**src/rtl/obstacle_scroller_pkg.sv**
```systemverilog
// Shared game definitions: scroller state encoding, obstacle width limits
// (also used by the width generator) and the screen size.
package obstacle_scroller_pkg;

  typedef enum logic [2:0] {
    IDLE,
    REQ,
    LOAD,
    MOVE,
    SPACE
  } state_t;

  localparam int OBS_MIN_W   = 230;
  localparam int OBS_MAX_W   = 690;
  localparam int SCREEN_W_PX = 1280;

endpackage

```
**src/rtl/obstacle_scroller_gap_counter.sv**
```systemverilog
// Frame-tick counter for the pause between obstacles; done flags the tick
// that reaches GAP_TICKS so the scroller can leave SPACE on that edge.
module gap_counter #(
  parameter int GAP_TICKS = 30
) (
  input  logic clk,
  input  logic reset,
  input  logic clear,
  input  logic enable,
  output logic done
);

  localparam int CW = (GAP_TICKS > 1) ? $clog2(GAP_TICKS + 1) : 1;
  localparam logic [CW-1:0] LAST = CW'(GAP_TICKS - 1);

  logic [CW-1:0] count_reg;

  always_ff @(posedge clk) begin
    if (reset || clear) begin
      count_reg <= '0;
    end else if (enable) begin
      count_reg <= (count_reg == LAST) ? '0 : count_reg + CW'(1);
    end
  end

  assign done = enable && (count_reg == LAST);

endmodule

```
**src/rtl/obstacle_scroller.sv**
```systemverilog
// Requests a random width, spawns an obstacle at the right screen edge and
// scrolls it left one SPEED step per frame tick, then waits a gap and repeats.
module obstacle_scroller
  import obstacle_scroller_pkg::*;
#(
  parameter int SCREEN_W  = SCREEN_W_PX,
  parameter int SPEED     = 4,
  parameter int GAP_TICKS = 30,
  parameter int PLAYER_X  = 200,
  parameter int MIN_W     = OBS_MIN_W,
  parameter int MAX_W     = OBS_MAX_W
) (
  input  logic               clk,
  input  logic               reset,
  input  logic               frame_tick,
  input  logic               run,
  input  logic [15:0]        rand_width,
  output logic               rand_req,
  output logic signed [15:0] obs_left,
  output logic [15:0]        obs_width,
  output logic               obs_valid,
  output logic               scored
);

  localparam logic signed [16:0] SPEED_R  = 17'(SPEED);
  localparam logic signed [16:0] PLAYER_R = 17'(PLAYER_X);
  localparam logic signed [15:0] SPEED_L  = 16'(SPEED);
  localparam logic [15:0]        SCREEN_L = 16'(SCREEN_W);
  localparam logic [15:0]        MIN_W_L  = 16'(MIN_W);
  localparam logic [15:0]        MAX_W_L  = 16'(MAX_W);

  state_t             state_reg;
  logic signed [16:0] right_reg;
  logic signed [16:0] right_next;
  logic [15:0]        width_clamped;
  logic               step_tick;
  logic               gap_done;

  assign step_tick  = frame_tick && run;
  assign right_next = right_reg - SPEED_R;

  always_comb begin
    width_clamped = rand_width;
    if (rand_width < MIN_W_L) begin
      width_clamped = MIN_W_L;
    end else if (rand_width > MAX_W_L) begin
      width_clamped = MAX_W_L;
    end
  end

  // Held clear outside SPACE, so every gap starts counting from zero.
  gap_counter #(
    .GAP_TICKS(GAP_TICKS)
  ) u_gap (
    .clk   (clk),
    .reset (reset),
    .clear (state_reg != SPACE),
    .enable(step_tick && (state_reg == SPACE)),
    .done  (gap_done)
  );

  always_ff @(posedge clk) begin
    if (reset) begin
      state_reg <= IDLE;
      rand_req  <= 1'b0;
      obs_left  <= '0;
      obs_width <= '0;
      obs_valid <= 1'b0;
      scored    <= 1'b0;
      right_reg <= '0;
    end else begin
      rand_req <= 1'b0;
      scored   <= 1'b0;
      case (state_reg)
        IDLE: begin
          if (run) begin
            state_reg <= REQ;
            rand_req  <= 1'b1;
          end
        end
        REQ: begin
          state_reg <= LOAD;
        end
        LOAD: begin
          obs_width <= width_clamped;
          obs_left  <= SCREEN_L;
          right_reg <= $signed({1'b0, SCREEN_L}) + $signed({1'b0, width_clamped});
          obs_valid <= 1'b1;
          state_reg <= MOVE;
        end
        MOVE: begin
          if (step_tick) begin
            if (right_reg <= SPEED_R) begin
              obs_valid <= 1'b0;
              state_reg <= SPACE;
            end else begin
              obs_left  <= obs_left - SPEED_L;
              right_reg <= right_next;
              // Right edge only decreases, so this crossing happens once per obstacle.
              scored    <= (right_reg >= PLAYER_R) && (right_next < PLAYER_R);
            end
          end
        end
        SPACE: begin
          if (gap_done) begin
            state_reg <= REQ;
            rand_req  <= 1'b1;
          end
        end
        default: begin
          state_reg <= IDLE;
        end
      endcase
    end
  end

endmodule

```
**config.mk**
```make
export PLATFORM = asap7
export DESIGN_NAME = obstacle_scroller
export DESIGN_NICKNAME = d
export VERILOG_FILES = /design/src/rtl/obstacle_scroller_pkg.sv /design/src/rtl/obstacle_scroller_gap_counter.sv /design/src/rtl/obstacle_scroller.sv
export SDC_FILE = /design/constraint.sdc
export NUM_CORES = 1
export LEC_CHECK = 0
export BUFFER_PORTS_ARGS = -buffer_cell BUFx4_ASAP7_75t_R
export CORE_AREA = 1 1 10.5 10.7
export CORNER = WC
export CTS_BUF_LIST = BUFx8_ASAP7_75t_R BUFx16f_ASAP7_75t_R
export DETAILED_ROUTE_END_ITERATION = 8
export DIE_AREA = 0 0 11.5 11.7
export PLACE_DENSITY = 0.79
export SLEW_MARGIN = 20
export SYNTH_ARGS = -nofsm -noshare
export SYNTH_HDL_FRONTEND = slang
export SYNTH_SLANG_ARGS = --single-unit
```
**constraint.sdc**
```tcl
# times in ps, capacitances in fF
create_clock -name clk -period 442 [get_ports clk]
set_input_delay 22.1 -clock clk [delete_from_list [all_inputs] [get_ports clk]]
set_output_delay 22.1 -clock clk [all_outputs]
set_load 5 [all_outputs]
```
==> out/qor.txt, run 1 <==
Grt ovf: 0
Nets@finish: 461
Clk buf depth: 2
Worst skew pair latency: 70 ps
M4 Routed Length: 91 um
Largest net degree at the start of global routing: 25
Largest register FFs: 17
Starting DRT DRC Count: 86
Row cnt: 35
Arr. time, crit path: 479 ps
Tot Pwr: 0.307 mW
Slew margin rel.: 55.3%
Post-synthesis cell type count: 35
Ports: 55
Ant. Diodes: 0
Crit-path max FO: 15
Most common cell after layout, fill and taps aside: DFFHQNx1
#FFs+latches synth: 52
Synth top area cells: DFFHQNx1, AO21x1, INVx1
Die area: 135 um^2
Setup TNS: 0 ps
Clk root buf: BUFx8
TritonRoute pass-1 iters: 4
CTS tree: built
Final worst-path cycle share: 97.0%
Required time of the worst setup path: 493 ps
Worst stage delay on the critical path: 97 ps
F_max: 2.33 GHz
Slew Viols, Final: 0
Cell family with most CP delay: simple AND/OR/NAND/NOR gates
Final setup fails: 0
Final HPWL DP: 704 um
Max VDD drop: 2.03 mV
Post-Syn Area: 45.4 um^2
Placer Congestion: 0.573
First-pass GRT wire length: 1490 um
Syn Area/Cell: 0.120 um^2
Crit. End Element: register
Clock Sink Count: 52
Max cap viols: 0
Fill count: 489
Area of the core: 89.3 um^2
Crit path launch type: register
CP cell instances: AND5x2 > AND2x4 > BUFx3 > NOR3x1 > NOR2x2 > OR3x1 > AND4x1
Synthesis Warnings: 1
Post-synth top area cell: DFFHQNx1
CP bufs+invs: 1
Share of cells above drive strength 1: 38.0%
Via count: 3,523
Port bufs: 46
Postcts setup bufs: 0
Pwr/cell area: 5730 nW/um^2
Most frequent cells in the layout: DFFHQNx1, INVx1, BUFx4
Worst-margin pin slew: 143 ps
Critical path class: reg -> reg
R2R setup slack: 13 ps
Initial Util: 50.8%
Clock-pin slew on the worst setup and hold paths: 27 ps
Final Util: 60.0%
Post-synth top area share: 33.4%
Static Leak: 739 nW
Vias in the first global route: 3,309
Seq/Total Area, Yosys: 33.4%
Tmin final: 429 ps
Routed wl M3: 439 um
Vias per Instance: 6.88
Synth Instances: 379
Asr flop ratio synth: 0%
Wire length on M2: 354 um
CTS buffer count: 5
Die width: 11.5 um
Hold Path Class: in -> reg
Final Hold Viols: 0
Wire per inst: 1.79 um
Antenna Nets Post-Route: 0
Die Y: 11.7 um
Gr usage total: 8.26%
RSZ-0062 raised after global routing: yes
Synth-to-Final Area Change: 18.1%
Post-Route WL: 919 um
CTS H-tree depth: 2
Most used DFF post-synth: DFFHQNx1
Slowest CP cell: DFFHQNx1
Run status: finished clean
Clock Skew: 3.56 ps
Drt drc: 0
==> cells in the mapped netlist, drive strengths merged (4+ instances only) <==
master,number
OAI21,5
AND2,24
BUF,34
OR4,5
AND4,21
NAND2,17
AO221,5
INV,50
AND5,6
OA21,20
XOR2,4
AND3,23
OR2,7
AO32,4
NOR2,17
OA211,13
OR3,16
AOI21,10
DFFHQN,52
AO21,26
==> cell families (layout without fill, tap and decap cells) <==
logic type | after synthesis | in the layout | synth area share (%)
DFF | 52 | 52 | 33.4
and+or+nand+nor | 142 | 142 | 30.1
AOI/OAI and AO/OA | 93 | 93 | 22.7
xor gates and xnor gates | 7 | 7 | 2.48
other | 1 | 8 | 0.0964
buffers and inverters | 84 | 140 | 11.2
==> path summary, 6_finish.rpt <==
kind,start,cells after the start,to
max,right_reg[5],7,right_reg[2]
min,reset,3,right_reg[6]
max reg2reg,right_reg[5],7,right_reg[2]
min reg2reg,obs_width[1],1,obs_width[1]
==> stage by stage <==
| stage | setup WS (ps) | cell area (um^2) | hold slack [ps] | instances |
|---|---|---|---|---|
| final | 13.3 | 53.6 | 16.6 | 512 |
| after global routing | -0.657 | 53.6 | 18.0 | 512 |
| after CTS | 2.93 | 53.6 | 15.4 | 512 |
| after detailed placement | 0.0472 | 52.4 | 70.9 | 503 |
| after global placement | 9.82 | 52.4 | 70.6 | 503 |
| after floorplan | -6.86 | 45.7 | 57.3 | 386 |
==> final cells by class <==
class	instances	area [um^2]	area share [%]
clock buffers	5	0.875	1.63
clock inverters	3	0.175	0.327
inverters	50	2.20	4.11
multi-input cells	242	25.2	47.0
flip-flops and latches	52	15.2	28.3
well taps	70	2.04	3.81
tie cells	8	0.350	0.653
repair buffers	82	7.57	14.1
==> what timing repair did <==
item / 4_1_cts / 5_1_grt
pin swaps: 0 / 2
resized for setup: 1 / 2
endpoints found under the hold margin: 6 / 0
hold buffers: 1 / 0
setup endpoints to repair: 1 / 9
==> report_power, final <==
group	switching, mW	internal (mW)	leakage (nW)	total (mW)
Sequential	0.00508	0.122	136	0.127
Clock	0.0362	0.0318	18.6	0.0680
Combinational	0.0583	0.0531	585	0.112
==> layer usage <==
metal | track usage [%] | share of wire, %
M4 | 2.59 | 9.9
M5 | 2.45 | 3.7
M2 | 18.5 | 39
M7 | 0 | 0
M3 | 16.7 | 48
M6 | 0 | 0
==> worst min-delay path, cell delays in order <==
cell	delay, ps
BUFx2	19
BUFx4	46
AOI21x1	18
Power figures use the tool's default switching activity.
==> inputs of run 2 (changes only) <==
--- a/config.mk
+++ b/config.mk
@@ -6,12 +6,12 @@
 export NUM_CORES = 1
 export LEC_CHECK = 0
 export BUFFER_PORTS_ARGS = -buffer_cell BUFx4_ASAP7_75t_R
-export CORE_AREA = 1 1 10.5 10.7
+export CORE_AREA = 1 1 9.7 9.9
 export CORNER = WC
 export CTS_BUF_LIST = BUFx8_ASAP7_75t_R BUFx16f_ASAP7_75t_R
 export DETAILED_ROUTE_END_ITERATION = 8
-export DIE_AREA = 0 0 11.5 11.7
-export PLACE_DENSITY = 0.79
+export DIE_AREA = 0 0 10.7 10.9
+export PLACE_DENSITY = 0.88
 export SLEW_MARGIN = 20
 export SYNTH_ARGS = -nofsm -noshare
 export SYNTH_HDL_FRONTEND = slang
==> constraint.sdc (replaced) <==
# times in ps, capacitances in fF
create_clock -name clk -period 515 [get_ports clk]
set_input_delay 25.75 -clock clk [delete_from_list [all_inputs] [get_ports clk]]
set_output_delay 25.75 -clock clk [all_outputs]
set_load 5 [all_outputs]
==> run 2 against run 1 <==
Register-to-register slack better by 19 ps; worst setup slack better by 19 ps; combinational power is 22% lower; hold slack worse by 6.0 ps; highest routed layer unchanged; final cell count is 5.7% lower; global-route usage is 0.86 points higher; non-clock buffer count is 22 lower; via count is 2.2% lower.
==> out/qor.txt, run 2 (synthesis results as in run 1) <==
First-pass GRT wire length: 1410 um
Worst hold start: reset
Port bufs: 46
Postcts setup bufs: 0
Vias per Instance: 7.14
Most common cell after layout, fill and taps aside: DFFHQNx1
CTS H-tree depth: 2
Required time of the worst setup path: 567 ps
R2R Path End: obs_left[4]
Final HPWL DP: 656 um
Worst skew pair latency: 70 ps
Clock-pin slew on the worst setup and hold paths: 27 ps
R2R setup slack: 32 ps
Final Hold Viols: 0
Ant. Diodes: 0
Fill count: 390
DP Cell Count: 476
Multi-input logic area: 25.1 um^2
Antenna Nets Post-Route: 0
Setup TNS: 0 ps
Critical path class: reg -> reg
Max cap viols: 0
CTS tree: built
Hold Path Class: in -> reg
Die Y: 10.9 um
Reg2Reg Depth: 6
F_max: 2.07 GHz
Ports: 55
Worst stage delay on the critical path: 106 ps
Clk root buf: BUFx8
Wire per inst: 1.78 um
Row cnt: 32
M4 Routed Length: 99 um
Clock Sink Count: 52
Placer Congestion: 0.574
Cell Area, Placed: 50.4 um^2
Finished Layout Cells: 483
Die width: 10.7 um
Tmin final: 483 ps
Vias in the first global route: 3,206
CP cell instances: AND5x2 > AND2x4 > NOR3x1 > NOR2x1 > AO32x1 > AND2x2
Register area: 15.2 um^2
Final setup fails: 0
Clock Skew: 3.85 ps
Routed wl M3: 424 um
Slew Viols, Final: 0
Crit path setup slack, layout: 32.1 ps
Crit. End Element: register
Cell area after layout: 51.4 um^2
Max VDD drop: 2.14 mV
Hold endpoint: right_reg[6]
Static Leak: 698 nW
Final worst-path cycle share: 93.8%
Gr usage total: 9.12%
Pwr/cell area: 4950 nW/um^2
Cts hold-fix bufs: 0
Share of cells above drive strength 1: 33.7%
Post-Route WL: 860 um
Crit path launch type: register
Nets@finish: 439
Worst-margin pin slew: 174 ps
Grt ovf: 0
Run status: finished clean
Pre-CTS setup slack: 30.2 ps
Synth-to-Final Area Change: 13.2%
Starting DRT DRC Count: 87
RSZ-0062 raised after global routing: no
Arr. time, crit path: 534 ps
Post-CTS sizing: 0
Crit-path max FO: 15
Slowest CP cell: DFFHQNx1
Via count: 3,447
Die area: 117 um^2
Largest register FFs: 17
Clk buf depth: 2
Hold path cells: 2
Largest net degree at the start of global routing: 22
Area of the core: 74.6 um^2
TritonRoute pass-1 iters: 4
Slew margin rel.: 45.7%
Final Util: 68.8%
Most frequent cells in the layout: DFFHQNx1, INVx1, BUFx4
Initial Util: 60.8%
R2R Path Start: right_reg[4]
Drt drc: 0
Wire length on M2: 310 um
CTS buffer count: 5
==> run 2: changes by cell type in the layout (fill, tap and decap cells not counted), sizes merged <==
| cell | before | now |
|---|---|---|
| BUF | 87 | 65 |
| INV | 53 | 52 |
==> run 2: how the worst max path moves through the flow <==
stage | start | endpoint | slack (ps) | cells after the start
2_1_floorplan | right_reg[5] | obs_left[4] | 65 | 7
3_3_place_gp | right_reg[5] | obs_left[4] | 37 | 6
3_5_place_dp | right_reg[5] | obs_left[4] | 30 | 6
4_1_cts | right_reg[5] | obs_left[4] | 36 | 6
5_1_grt | right_reg[4] | obs_left[4] | 14 | 6
6_report | right_reg[4] | obs_left[4] | 32 | 6
==> run 2: cell type report <==
| cell class | count | area share (%) |
|---|---|---|
| timing repair buffer | 60 | 11.2 |
| tap | 64 | 3.63 |
| clock buffer | 5 | 1.70 |
| tie | 8 | 0.681 |
| sequential | 52 | 29.5 |
| multi-input combinational | 242 | 48.8 |
| clock inverter | 2 | 0.199 |
| inverter | 50 | 4.26 |
==> run 2: metrics by stage <==
| stage | power [mW] | hold slack [ps] |
|---|---|---|
| floorplan | 0.188 | 60.9 |
| global placement | 0.200 | 78.6 |
| detailed placement | 0.201 | 79.0 |
| CTS | 0.254 | 11.1 |
| global route | 0.261 | 12.4 |
| finish | 0.254 | 10.6 |
==> run 2: critical path: cells and delay by family, from the launching register on <==
family | cells | cell delay [ps]
AO/OA/AOI/OAI | 1 | 69
flip-flops | 1 | 106
AND/OR/NAND/NOR | 5 | 287
==> run 2: power breakdown <==
group	leakage, nW	internal [mW]	switching, mW
logic	544	0.0407	0.0465
registers	136	0.104	0.00637
clock network	17.6	0.0267	0.0290
==> run 2: routing by layer <==
metal  GRT usage (%)  share of wire (%)  vias to the layer above
M4              3.37                 12                       32
M2              19.7                 36                     1808
M3              18.6                 49                      234
M6                 0                  0                        0
M7                 0                  0                        -
M1                 -                  -                     1373
M5              2.58                3.0                        0
==> inputs of run 3 (changes only) <==
--- a/config.mk
+++ b/config.mk
@@ -15,4 +15,6 @@
 export SLEW_MARGIN = 20
 export SYNTH_ARGS = -nofsm -noshare
 export SYNTH_HDL_FRONTEND = slang
+export SYNTH_HIERARCHICAL = 1
+export SYNTH_MINIMUM_KEEP_SIZE = 0
 export SYNTH_SLANG_ARGS = --single-unit
==> run 3 against run 2 <==
Die area stayed put; maximum frequency is 1.9% higher; area after synthesis increased by 0.77%; highest routed layer unchanged; count of clock-buffer cells in the layout unchanged; sequential cell count stayed put; register-to-register slack gained 9 ps; synthesized cell count did not move; global-route usage rose by 0.17 points; sequential share of layout area fell by 0.13 points.
==> out/qor.txt, run 3 <==
Synth top area cells: DFFHQNx1, OA21x2, BUFx2
RSZ-0062 raised after global routing: no
Cell Area, Placed: 50.4 um^2
Slowest CP cell: DFFHQNx1
Multi-input logic area: 24.7 um^2
Post-Route WL: 867 um
Register area: 15.2 um^2
Most common cell after layout, fill and taps aside: INVx1
Run status: finished clean
Wire per inst: 1.82 um
Worst skew pair latency: 72 ps
#FFs+latches synth: 52
Synth Instances: 379
Power share of the clock group: 27.2%
Syn Area/Cell: 0.121 um^2
Clock-pin slew on the worst setup and hold paths: 30 ps
CP cell instances: AND4x1 > AND3x1 > AO21x1 > BUFx3 > AND2x4 > AO221x1 > OA211x2
Synth-to-Final Area Change: 12.8%
Worst-margin pin slew: 153 ps
Arr. time, crit path: 526 ps
Pwr/cell area: 4600 nW/um^2
Post-synthesis cell type count: 43
Grt ovf: 0
Die Y: 10.9 um
Largest net degree at the start of global routing: 24
Crit-path max FO: 16
TritonRoute pass-1 iters: 5
Postcts setup bufs: 0
Static Leak: 711 nW
Fill count: 392
Final Hold Viols: 0
Antenna Nets Post-Route: 0
Drt drc: 0
Crit. End Element: register
Clk root buf: BUFx8
Post-CTS sizing: 0
Max cap viols: 0
Post-synth top area share: 33.2%
Clock Sink Count: 52
Clk buf depth: 2
Via count: 3,405
Crit path launch type: register
CTS H-tree depth: 2
Hold Path Class: in -> reg
Sw Share: 31.0%
Ports: 55
Slew margin rel.: 52.1%
Vias per Instance: 7.14
CTS buffer count: 5
Setup TNS: 0 ps
Most frequent cells after synthesis: INVx1, DFFHQNx1, BUFx2, AO21x1, OA21x2
CTS tree: built
Starting DRT DRC Count: 116
Finished Layout Cells: 477
Largest register FFs: 17
Share of cells above drive strength 1: 37.3%
Final setup fails: 0
F_max: 2.11 GHz
Reg2Reg Depth: 7
Seq/Total Area, Yosys: 33.2%
Initial Util: 61.2%
Most used DFF post-synth: DFFHQNx1
Grt M3 use: 18.9%
Post-synth top area cell: DFFHQNx1
Port bufs: 46
Seq pwr share: 44.7%
Most frequent cells in the layout: INVx1, DFFHQNx1, BUFx4
Tmin final: 474 ps
Hold path cells: 2
Pre-CTS setup slack: 44.8 ps
Crit path setup slack, layout: 41.3 ps
Routing usage on M4: 3.83%
Asr flop ratio synth: 0%
Final worst-path cycle share: 92.0%
Cell area after layout: 51.6 um^2
Internal power of the cells: 0.163 mW
Slew Viols, Final: 0
First-pass GRT wire length: 1420 um
Cts hold-fix bufs: 0
Worst stage delay on the critical path: 108 ps
Final HPWL DP: 667 um
Combinational share of power: 28.1%
Synthesis Warnings: 33
Top-count cell post-synth: INVx1
Row cnt: 32
Vias in the first global route: 3,207
Net switching power: 0.0735 mW
Placer Congestion: 0.556
Ant. Diodes: 0
Most used routing layer: M2
Nets@finish: 432
Die width: 10.7 um
Required time of the worst setup path: 567 ps
DP Cell Count: 469
Max VDD drop: 1.49 mV
Clock Skew: 4.66 ps
Critical path class: reg -> reg
Post-Syn Area: 45.7 um^2
Die area: 117 um^2
Area of the core: 74.6 um^2
M2 Use GR: 20.0%
Gr usage total: 9.29%
-- run 3: changes by cell type after synthesis, sizes merged, moves of 3 or more --
cell	change
AND2	-11
BUF	+7
AND4	-6
OR5	+6
INV	+5
OA211	+5
AO21	-3
NAND3	-3
NOR3	-3
OA21	+3
XOR2	-3
-- run 3: path summary, 6_finish.rpt --
| kind | from | to | slack, ps |
|---|---|---|---|
| worst min register to register | right_reg[15] | right_reg[15] | 84 |
| worst max-delay path | right_reg[4] | right_reg[3] | 41 |
| worst min-delay path | reset | obs_left[5] | 12 |
| worst max register to register | right_reg[4] | right_reg[3] | 41 |
-- run 3: critical path, delay by kind of cell (launching register included) --
family,cells,cell delay [ps]
simple gates,3,160
flops,1,108
compound gates,3,125
buf+inv,1,60
-- run 3: power by group through the flow --
stage                     Clock [mW]  Combinational (mW)  Sequential [mW]
after global placement             0              0.0655            0.110
after detailed placement           0              0.0661            0.110
final                         0.0646              0.0666            0.106
after floorplan                    0              0.0559            0.109
after global routing          0.0672              0.0693            0.106
after CTS                     0.0648              0.0665            0.106
-- run 3: per-layer routing --
metal / share of wire, % / routed length, um
M2: 35 / 307
M3: 50 / 437
M4: 12 / 100
M5: 2.5 / 22
M6: 0 / 0
M7: 0 / 0
-- run 3: final cells by class --
type	instances	share of cell area [%]
Clock buffer	5	1.70
Clock inverter	3	0.650
Inverter	55	4.78
Multi-Input combinational cell	230	47.9
Sequential cell	52	29.4
Tap cell	64	3.62
Tie cell	8	0.679
Timing Repair Buffer	60	11.3
-- run 3: kinds of logic (layout without fill, tap and decap cells) --
kind of cell	count (synthesis)	in the layout	share of synthesized area [%]
compound gates	99	99	25.3
xor+xnor	5	5	1.75
buf+inv	96	123	12.7
flops	52	52	33.2
other cells	1	8	0.0957
simple gates	126	126	27.0
-- run 3: metrics by stage --
| step | power (mW) | utilization [%] | hold slack, ps |
|---|---|---|---|
| 3_5_place_dp | 0.176 | 67.5 | 84.9 |
| 5_1_grt | 0.243 | 69.1 | 14.4 |
| 3_3_place_gp | 0.175 | 67.5 | 82.1 |
| 2_1_floorplan | 0.165 | - | 54.9 |
| 4_1_cts | 0.237 | 69.1 | 11.5 |
| 6_report | 0.237 | 69.1 | 12.3 |
